===== src/rtl/pipeifq_pkg.sv =====
// rtl/pipeifq_pkg.sv - shared fetch states and constants for the instruction prefetch queue
package pipeifq_pkg;

   typedef enum logic [1:0] {
      ST_IDLE = 2'd0,   // no request outstanding
      ST_REQ  = 2'd1,   // request in flight, response will be queued
      ST_DROP = 2'd2    // request in flight, response belongs to a stale path
   } fetch_state_t;

   localparam logic [31:0] RESET_PC = 32'h0000_0000;
   localparam logic [31:0] NOP_WORD = 32'h0000_0000;

   // Fetch targets are word aligned; the byte offset of a redirect is ignored.
   function automatic logic [31:0] word_align(input logic [31:0] pc);
      return {pc[31:2], 2'b00};
   endfunction

endpackage


===== src/rtl/pipeifq_ifq_fifo.sv =====
// rtl/pipeifq_ifq_fifo.sv - DEPTH x 64-bit {pc, instruction} queue with synchronous flush
module ifq_fifo
   import pipeifq_pkg::*;
#(
   parameter int DEPTH = 4
) (
   input  logic                     clock,
   input  logic                     resetn,
   input  logic                     flush,
   input  logic                     push,
   input  logic [63:0]              push_data,
   input  logic                     pop,
   output logic [63:0]              head_data,
   output logic [$clog2(DEPTH):0]   count,
   output logic                     full,
   output logic                     empty
);

   localparam int PW = $clog2(DEPTH);
   localparam int CW = PW + 1;

   logic [63:0]   mem [DEPTH];
   logic [PW-1:0] wptr;
   logic [PW-1:0] rptr;

   // Entry storage; contents need no reset because validity is carried by count.
   always_ff @(posedge clock) begin
      if (push) begin
         mem[wptr] <= push_data;
      end
   end

   // Pointers and occupancy; a flush empties the queue and beats any push or pop.
   always_ff @(posedge clock or posedge resetn) begin
      if (resetn) begin
         wptr  <= '0;
         rptr  <= '0;
         count <= '0;
      end else if (flush) begin
         wptr  <= '0;
         rptr  <= '0;
         count <= '0;
      end else begin
         if (push) begin
            wptr <= wptr + 1'b1;
         end
         if (pop) begin
            rptr <= rptr + 1'b1;
         end
         count <= count + CW'(push) - CW'(pop);
      end
   end

   assign head_data = mem[rptr];
   assign empty     = (count == '0);
   assign full      = (count == CW'(DEPTH));

endmodule


===== src/rtl/pipeifq.sv =====
// rtl/pipeifq.sv - instruction prefetch queue between instruction memory and the IF stage
module pipeifq
   import pipeifq_pkg::*;
#(
   parameter int DEPTH = 4,
   parameter int AW    = 10
) (
   input  logic          clock,
   input  logic          resetn,
   input  logic          redirect,
   input  logic [31:0]   redirect_pc,
   output logic          mem_req,
   output logic [AW-1:0] mem_addr,
   input  logic          mem_ack,
   input  logic [31:0]   mem_rdata,
   output logic          ifq_valid,
   output logic [31:0]   ifq_pc,
   output logic [31:0]   ifq_ins,
   output logic [31:0]   ifq_pc4,
   input  logic          ifq_ready
);

   localparam int CW = $clog2(DEPTH) + 1;

   fetch_state_t  state;
   fetch_state_t  state_next;
   logic [31:0]   fpc;
   logic [31:0]   fpc_next;
   logic [AW-1:0] req_addr;
   logic [CW-1:0] count;
   logic [CW-1:0] count_after;
   logic          full;
   logic          empty;
   logic          pop;
   logic          push;
   logic          space_idle;
   logic          space_req;
   logic [63:0]   head_data;

   assign pop  = ifq_valid & ifq_ready;
   assign push = (state == ST_REQ) & mem_ack & ~redirect;

   // Room for a new request once this cycle's pop is counted as freed space.
   assign space_idle  = ~full | pop;
   // Occupancy after the response being pushed now and this cycle's pop.
   assign count_after = count + CW'(1) - CW'(pop);
   assign space_req   = (count_after < CW'(DEPTH));

   ifq_fifo #(
      .DEPTH (DEPTH)
   ) u_fifo (
      .clock     (clock),
      .resetn    (resetn),
      .flush     (redirect),
      .push      (push),
      .push_data ({fpc, mem_rdata}),
      .pop       (pop),
      .head_data (head_data),
      .count     (count),
      .full      (full),
      .empty     (empty)
   );

   // Fetch sequencing: next state and next fetch pointer.
   always_comb begin
      state_next = state;
      fpc_next   = fpc;
      case (state)
         ST_IDLE: begin
            if (redirect) begin
               fpc_next   = word_align(redirect_pc);
               state_next = ST_REQ;
            end else if (space_idle) begin
               state_next = ST_REQ;
            end
         end
         ST_REQ: begin
            if (redirect) begin
               // A flushed queue always has room, so an acked redirect refetches at once.
               fpc_next   = word_align(redirect_pc);
               state_next = mem_ack ? ST_REQ : ST_DROP;
            end else if (mem_ack) begin
               fpc_next   = fpc + 32'd4;
               state_next = space_req ? ST_REQ : ST_IDLE;
            end
         end
         ST_DROP: begin
            if (redirect) begin
               fpc_next = word_align(redirect_pc);
            end
            if (mem_ack) begin
               state_next = ST_REQ;
            end
         end
         default: begin
            state_next = ST_IDLE;
         end
      endcase
   end

   // State, fetch pointer and the registered request address; the address is
   // only reloaded when a fresh request starts, so it holds through DROP.
   always_ff @(posedge clock or posedge resetn) begin
      if (resetn) begin
         state    <= ST_IDLE;
         fpc      <= RESET_PC;
         req_addr <= '0;
      end else begin
         state <= state_next;
         fpc   <= fpc_next;
         if (state_next == ST_REQ) begin
            req_addr <= fpc_next[AW+1:2];
         end
      end
   end

   assign mem_req   = (state != ST_IDLE);
   assign mem_addr  = req_addr;

   // Head outputs read as a nop at pc 0 whenever the queue is empty.
   assign ifq_valid = ~empty;
   assign ifq_pc    = empty ? 32'h0    : head_data[63:32];
   assign ifq_ins   = empty ? NOP_WORD : head_data[31:0];
   assign ifq_pc4   = empty ? 32'h0    : head_data[63:32] + 32'd4;

endmodule


===== config.mk =====
export PLATFORM = ihp-sg13g2
export DESIGN_NAME = pipeifq
export DESIGN_NICKNAME = d
export VERILOG_FILES = /design/src/rtl/pipeifq_pkg.sv /design/src/rtl/pipeifq_ifq_fifo.sv /design/src/rtl/pipeifq.sv
export SDC_FILE = /design/constraint.sdc
export NUM_CORES = 1
export LEC_CHECK = 0
export BUFFER_PORTS_ARGS = -buffer_cell sg13g2_buf_2
export CORE_MARGIN = 20
export CORE_UTILIZATION = 59
export CTS_CLUSTER_DIAMETER = 60
export CTS_CLUSTER_SIZE = 7
export DETAILED_ROUTE_END_ITERATION = 10
export MAX_ROUTING_LAYER = Metal4
export PLACE_DENSITY = 0.83
export SYNTH_ARGS = -nofsm -noshare
export SYNTH_HDL_FRONTEND = slang
export SYNTH_SLANG_ARGS = --single-unit

===== constraint.sdc =====
create_clock -name clock -period 1.8 [get_ports clock]
set_clock_uncertainty 0.15 [all_clocks]
set_input_delay 0.18 -clock clock [delete_from_list [all_inputs] [get_ports clock]]
set_output_delay 0.18 -clock clock [all_outputs]
set_load 0.005 [all_outputs]

-- After elaboration in Yosys (flattened, before gate mapping)
Memory sizes are Yosys's and may differ from the RTL's.
Index checks and enable logic that the tools add are counted.
- register bits: 51
- bits in latches: 0
- bits in writable memories: 256
- bits in read-only memories: 0
- input bits: 69
- output and inout bits: 108
- memories kept: 1
- memories (memory ; words ; width ; read ports ; clocked after memory_dff ; wr ports ; RTL line ; text):
    u_fifo.mem ; 4 ; 64 ; 1 ; 0 ; 1 ; pipeifq_ifq_fifo.sv:22 ; logic [63:0] mem [DEPTH];
- add/sub/neg operators: 8
- $mul: 0
- div/mod/pow operators: 0
- order comparisons: 1
- equality and inequality tests: 6
- shift operators: 0
- mux-type cells: 22
- bitwise operators: 7
- reduce and logical (&&, ||, !) cells: 8
- operators by type and width (kind ; count):
    $mux 32 ; 6
    $add 32x3->32 const B ; 2
    $pmux 32 s2 ; 1
    $mux 2 ; 10
    $reduce_bool 2->1 ; 4
    $pmux 2 s3 ; 1
    $sub 3x1->3 ; 2
    $add 2x1->2 const B ; 2
    $eq 2x1->1 const B ; 2
    $add 3x1->3 ; 1
    $add 3x1->3 const B ; 1
    $and 1x1->1 ; 3
    $eq 3x3->1 const B ; 1
    $logic_not 3->1 ; 1
    $lt 3x3->1 const B ; 1
    $mux 1 ; 3
    $mux 3 ; 1
    $ne 3x3->1 const B ; 1
    $not 1->1 ; 3
    $reduce_and 3->1 ; 1
    $eq 2x2->1 const B ; 1
    $logic_not 2->1 ; 1
    $ne 2x1->1 const B ; 1
    $reduce_or 2->1 ; 1
    $or 1x1->1 ; 1

-- Depth between registers and ports, before layout
Gate-level depths: netlist of run 1.
- word-level depth: 10
- gate-level depth with buffers: 10

-- Modules after synthesis
A second synthesis of run 1 with hierarchy kept.
- cells, all modules: 1116
- area, all modules: 27913.8 um2
- by module, submodules not included (module ; instances ; cells an instance ; area each (um2)):
    ifq_fifo ; 1 ; 662 ; 21781.8
    pipeifq ; 1 ; 454 ; 6132.0

-- Least setup slack after synthesis of run 1
Ideal clock, no wire load.
- path type: register to output
- from: reg u_fifo.rptr[0]
- to: out ifq_ins[10]
- arrival time: 1366 ps
- path slack: 104 ps
- cell stages (with the launch flop): 7
- path buffers: 4
- path through: dfrbpq_1 buf_16 buf_8 buf_2 buf_1 mux4_1 and2_1
- longest elaborated chain between the ends: 2
- RTL lines (element ; RTL line ; text):
    start: declaration ; pipeifq_ifq_fifo.sv:24 ; logic [PW-1:0] rptr;
    start signal: assignment ; pipeifq_ifq_fifo.sv:48 ; rptr <= rptr + 1'b1;
    $mem_v2 4x64 ; - ;
    $mux 32 ; pipeifq.sv:123 ; assign ifq_ins = empty ? NOP_WORD : head_data[31:0];
    end: declaration ; pipeifq.sv:18 ; output logic [31:0] ifq_ins,
Every way passes these cells.

-- Final worst setup path of run 1
- from: reg u_fifo.rptr[0]
- to: out ifq_pc4[29]
- longest elaborated chain between the ends: 3
- RTL lines (element ; RTL line ; text):
    $mem_v2 4x64 ; - ;
    $add 32x3->32 ; pipeifq.sv:124 ; assign ifq_pc4 = empty ? 32'h0 : head_data[63:32] + 32'd4;
    $mux 32 ; pipeifq.sv:124 ;
    end: declaration ; pipeifq.sv:19 ; output logic [31:0] ifq_pc4,
Every way passes these cells.

==> flow_summary.ini, run 1 <==
[cts]
path_clk_slew_ns = 0.03
cts-root-buf = buf_8
cts_made_buffers = 53
cts_tree = built
clock-sinks = 297
clock_latency_ns = 0.32
htreeDepth = 3
cts_max_path_buffers = 3

[floorplan]
die_x_um = 255
die_h_um = 255
coreArea_um2 = 45300
initial_utilization = 0.599
taps = 0
die_area_um2 = 64800
num_io_pins = 177
num_rows = 56

[pwr]
p_seq_frac = 0.536
finalPower_w = 0.0231
pwr-share-comb = 0.187
intPower_w = 0.0184
p_leak_nw = 965
switching_share = 0.205
p_sw_w = 0.00474
peakVddDrop_mv = 11.1
clock_power_share = 0.277
powerDensity_nw_per_um2 = 657

[global_routing]
grt_usage = 0.159
grt_max_degree = 9
grt_pass1_vias = 11900
use_metal4 = 0.00328
gr-max-usage-layer = Metal2
grt.metal3_usage = 0.171
grt_overflow = 0
grt_pass1_wl_mm = 88.1
use_metal2 = 0.299
grt_antenna_before_repair = 0

[setup_path]
r2r_slack_ns = 0.11
rr_worst_depth = 7
startpoint_type = flip-flop
cp.arrival_ns = 1.87
end_kind = output pin
r2r-end = u_fifo.mem[0][26]
crit_start = u_fifo.rptr[0]
critical_path.max_fanout = 5
crit_type = reg2out
critPathRequiredTime_ns = 1.47
rr_startpoint = state[1]
critical_path.endpoint = ifq_pc4[29]

[logic_synthesis]
ys_seq_elements = 297
synth_warnings = 1
yosysSeqAreaShare = 0.536
synth_top_area_share = 0.536
netlist_top_cells_area = dfrbpq_1 54%, mux2_1 18%, mux4_1 8.7%
syn_area_um2 = 27200
synth_cells = 1196
synth_top_area_cell = dfrbpq_1
synthFlopType = dfrbpq_1
postSynthAreaPerCell_um2 = 22.7
synth_cell_types = 36

[cells_and_area]
final_common_cell = dfrbpq_1
area_growth_syn_to_layout_pct = 29.5
layout-drive-gt1-share = 0.183
mostFrequentLayoutCells = 293 x dfrbpq_1, 276 x mux2_1, 248 x tiehi, 204 x buf_2, 137 x buf_1
fin_nets = 1896
antennaDiodeCount = 0

[placed_design]
gp_congestion = 0.642
hpwl_mm = 41.2
io_buffer_count = 170

[detailed_routing]
first_pass_iters = 4
dr_wl_metal4_mm = 2.82
drt-total-wl_mm = 58.2
via_count = 11400
route.detailed.drc = 0
drt-initial-drc-count = 715
antenna_left = 0
viasPerCell = 6.22
wl_metal2_mm = 31.2
routedWlPerCell_um = 31.7
wl_metal3_mm = 24.2

[timing]
rsz0062_at_grt = yes
drv_fanout = 0
worst_slack_ns = -0.398
fin_crit_ns = 2.20
tightest_slew_ns = 0.395
finalMaxSlewViolations = 0
max_freq_mhz = 455
fin_tns_setup_ns = -8.36
finalHoldViolCount = 0
finalCritPeriodShare = 1.22
maxSlewHeadroom = 0.842
finalSetupViolations = 33

[hold_path]
hp-class = in2reg

[flow_run]
maxCapViolations = 0

[outcome]
violations = setup timing
run_status = finished, violations left
state kept, by name, indices dropped and copies added (netlist names):
signal,count
u_fifo.mem,248
u_fifo.count,3
u_fifo.wptr,2
fpc,30
mem_addr,10
state,2
u_fifo.rptr,2
area by class of cell:
class | count | area (um2)
Tie cell | 252 | 1830
Clock inverter | 5 | 29.0
Clock buffer | 58 | 2430
Inverter | 25 | 138
Fill cell | 1539 | 10100
Sequential cell | 297 | 14600
Multi-Input combinational cell | 752 | 11400
Timing Repair Buffer | 446 | 4760
power by group through the flow:
stage	clock, W	combinational (W)	sequential [W]
6_report	0.00640	0.00432	0.0124
3_5_place_dp	0	0.00394	0.0124
4_1_cts	0.00637	0.00416	0.0124
5_1_grt	0.00663	0.00466	0.0125
3_3_place_gp	0	0.00383	0.0123
2_1_floorplan	0	0.00281	0.0121
through the flow:
step | cell area, um2 | instances | hold slack (ns) | worst slack [ns] | util
final | 35200 | 1835 | 0.0237 | -0.398 | 0.776
after global routing | 35200 | 1835 | 0.0219 | -0.493 | 0.776
after CTS | 35000 | 1826 | 0.00970 | -0.366 | 0.772
after detailed placement | 31300 | 1694 | 0.159 | -0.106 | 0.691
after global placement | 31300 | 1694 | 0.158 | -0.0760 | 0.691
after floorplan | 29000 | 1446 | 0.143 | 0.104 | -
cells by family after synthesis:
| group | count (synthesis) | share of synthesized area |
|---|---|---|
| xor+xnor | 22 | 0.0118 |
| compound gates | 71 | 0.0268 |
| other cells | 2 | 0.000534 |
| buf+inv | 145 | 0.0452 |
| simple gates | 321 | 0.109 |
| flops | 297 | 0.536 |
| mux | 338 | 0.271 |
worst min path at each step:
stage / to / slack, ns / start / cells after the start
finish: u_fifo.wptr[1] / 0.02 / mem_ack / 4
global route: u_fifo.wptr[1] / 0.02 / mem_ack / 4
CTS: u_fifo.wptr[1] / 0.01 / mem_ack / 4
detailed placement: u_fifo.mem[3][25] / 0.16 / u_fifo.mem[3][25] / 1
global placement: u_fifo.mem[0][55] / 0.16 / u_fifo.mem[0][55] / 1
floorplan: fpc[12] / 0.14 / redirect_pc[12] / 2
worst max-delay path: stages (launching register included):
cell and delay (ns):
dfrbpq_2 0.19, buf_1 0.11, buf_8 0.10, mux4_1 0.22, nand4_1 0.15, buf_4 0.13, buf_2 0.11, nor2_2 0.14
nand4_1 0.16, mux2_1 0.17, buf_2 0.07
repair_timing:
action	CTS	global route
hold endpoints to repair	157	0
setup endpoints to repair	72	77
setup buffers	10	12
pin swaps	17	14
gates cloned	0	0
hold buffers	60	0
gates resized for setup	42	27
synthesized netlist by cell type (all sizes together), types with 6 or more instances:
master / number
nand4: 29
xor2: 7
o21ai: 27
or2: 6
nor4: 10
xnor2: 15
nand3b: 7
inv: 25
nand3: 32
buf: 120
a22oi: 16
nand2b: 10
mux4: 62
mux2: 276
a221oi: 9
dfrbpq: 297
and2: 71
nor2: 71
nor3: 22
nand2: 38
nor2b: 9
a21oi: 17
metal layers:
metal   vias to the layer above  part of all wire
Metal1                     5625                 -
Metal2                     5377              0.54
Metal3                      411              0.42
Metal4                        0             0.048
Metal5                        -                 0
Note: power is estimated with default switching activity, not from simulation.
==> inputs of run 2 (changes only) <==
--- a/config.mk
+++ b/config.mk
@@ -6,13 +6,12 @@
 export NUM_CORES = 1
 export LEC_CHECK = 0
 export BUFFER_PORTS_ARGS = -buffer_cell sg13g2_buf_2
-export CORE_MARGIN = 20
 export CORE_UTILIZATION = 59
 export CTS_CLUSTER_DIAMETER = 60
 export CTS_CLUSTER_SIZE = 7
 export DETAILED_ROUTE_END_ITERATION = 10
 export MAX_ROUTING_LAYER = Metal4
-export PLACE_DENSITY = 0.83
+export PLACE_DENSITY = 0.81
 export SYNTH_ARGS = -nofsm -noshare
 export SYNTH_HDL_FRONTEND = slang
 export SYNTH_SLANG_ARGS = --single-unit
==> flow_summary.ini, run 2 (synthesis gave the netlist of run 1 again) <==
[cts]
cts-root-buf = buf_8
clock-sinks = 297
cts_max_path_buffers = 3
path_clk_slew_ns = 0.03
cts_made_buffers = 54
htreeDepth = 3
clock_latency_ns = 0.32
cts_tree = built

[cells_and_area]
fill_cells = 1533
final_common_cell = dfrbpq_1
mostFrequentLayoutCells = 296 x dfrbpq_1, 276 x mux2_1, 248 x tiehi, 216 x buf_2, 124 x buf_1
layout-drive-gt1-share = 0.194
antennaDiodeCount = 0
largest_register = u_fifo.mem
area_growth_syn_to_layout_pct = 31.4
largest_register_ff_count = 248
fin_nets = 1908
final_cell_area_um2 = 35700

[detailed_routing]
viasPerCell = 6.21
route.detailed.drc = 0
antenna_left = 0
via_count = 11500
drt-initial-drc-count = 865
drt-total-wl_mm = 58.3
routedWlPerCell_um = 31.6
first_pass_iters = 8

[pwr]
clock_power_share = 0.278
p_sw_w = 0.00481
powerDensity_nw_per_um2 = 658
p_seq_frac = 0.527
intPower_w = 0.0187
p_leak_nw = 944
switching_share = 0.205
pwr-share-comb = 0.195
peakVddDrop_mv = 7.83

[placed_design]
io_buffer_count = 170
gp_congestion = 0.617
placed_area_um2 = 31400
place_ws_ns = -0.115
hpwl_mm = 41.4

[floorplan]
num_rows = 56
taps = 0
coreArea_um2 = 45300
die_area_um2 = 62300
num_io_pins = 177
die_x_um = 250
initial_utilization = 0.599
die_h_um = 250

[timing]
tightest_slew_ns = 0.385
rsz0062_at_grt = yes
maxSlewHeadroom = 0.846
max_freq_mhz = 440
finalMaxSlewViolations = 0
finalCritPeriodShare = 1.26
worst_slack_ns = -0.474
finalHoldViolCount = 0
finalSetupViolations = 41
fin_crit_ns = 2.27
drv_fanout = 0

[setup_path]
critical_path.max_fanout = 7
crit_type = reg2out
end_kind = output pin
startpoint_type = flip-flop
critPathRequiredTime_ns = 1.47
cp.arrival_ns = 1.94

[global_routing]
grt_pass1_wl_mm = 87.8
grt_antenna_before_repair = 0
grt_overflow = 0
grt_pass1_vias = 11800
grt_usage = 0.166
grt_max_degree = 9

[outcome]
violations = setup timing
run_status = finished, violations left

[flow_run]
maxCapViolations = 0

[hold_path]
hp-class = in2reg
-- run 2: cell count changes in the layout (fill, tap and decap cells not counted), sizes merged --
cell         change
buf             +12
dlygate4sd3      +1
-- run 2: layer usage --
layer / vias up / GRT usage / wire [um]
Metal5: - / - / 0
Metal4: 0 / 0.00426 / 3050
Metal3: 486 / 0.174 / 23400
Metal2: 5354 / 0.319 / 31900
Metal1: 5630 / - / -
-- run 2: worst max-delay path, cell delays in order (launching register included) --
cell and delay, ns:
dfrbpq_2 0.22, buf_8 0.11, buf_8 0.08, mux4_1 0.22, nand4_1 0.15, buf_4 0.13, buf_8 0.08, nor2_2 0.12
buf_8 0.12, nand4_1 0.14, mux2_1 0.18, buf_2 0.08
-- run 2: timing repair --
item	in CTS	in global routing
hold endpoints to repair	158	0
setup buffers	19	14
endpoints found under the setup margin	56	89
resized for setup	44	45
hold buffers	61	0
pin swaps	17	20
-- run 2: path summary, 6_finish.rpt --
check	startpoint	end	slack, ns	depth (start not counted)
setup / recovery	u_fifo.rptr[0]	ifq_pc4[26]	-0.47	11
hold / removal	redirect_pc[7]	fpc[7]	0.03	4
setup reg to reg	fpc[22]	fpc[31]	0.14	5
hold reg to reg	u_fifo.mem[0][11]	u_fifo.mem[0][11]	0.16	1
max in group asynchronous	resetn	fpc[21]	0.52	5
min in group asynchronous	resetn	mem_addr[6]	0.34	3
-- run 2: cell type report --
cell class,instances,area [um2],area share
flip-flops and latches,297,14600,0.408
multi-input cells,752,11400,0.321
repair buffers,457,5190,0.146
clock buffers,60,2500,0.0702
tie cells,252,1830,0.0513
inverters,25,136,0.00381
clock inverters,5,27.2,0.000763
-- run 2: power by group through the flow --
stage,clock network [W],logic [W],registers [W]
after detailed placement,0,0.00400,0.0124
after global routing,0.00676,0.00490,0.0125
final,0.00652,0.00458,0.0124
after CTS,0.00653,0.00427,0.0124
after floorplan,0,0.00281,0.0121
after global placement,0,0.00390,0.0123
-- run 2: through the flow --
stage	power (W)	hold slack, ns	setup TNS [ns]	util	std cells
2_1_floorplan	0.0149	0.143	0	-	1446
3_3_place_gp	0.0162	0.158	-1.03	0.693	1695
3_5_place_dp	0.0164	0.159	-1.56	0.693	1695
4_1_cts	0.0232	0.00187	-11.03	0.780	1839
5_1_grt	0.0242	0.0175	-16.61	0.787	1848
6_report	0.0235	0.0339	-12.01	0.787	1848
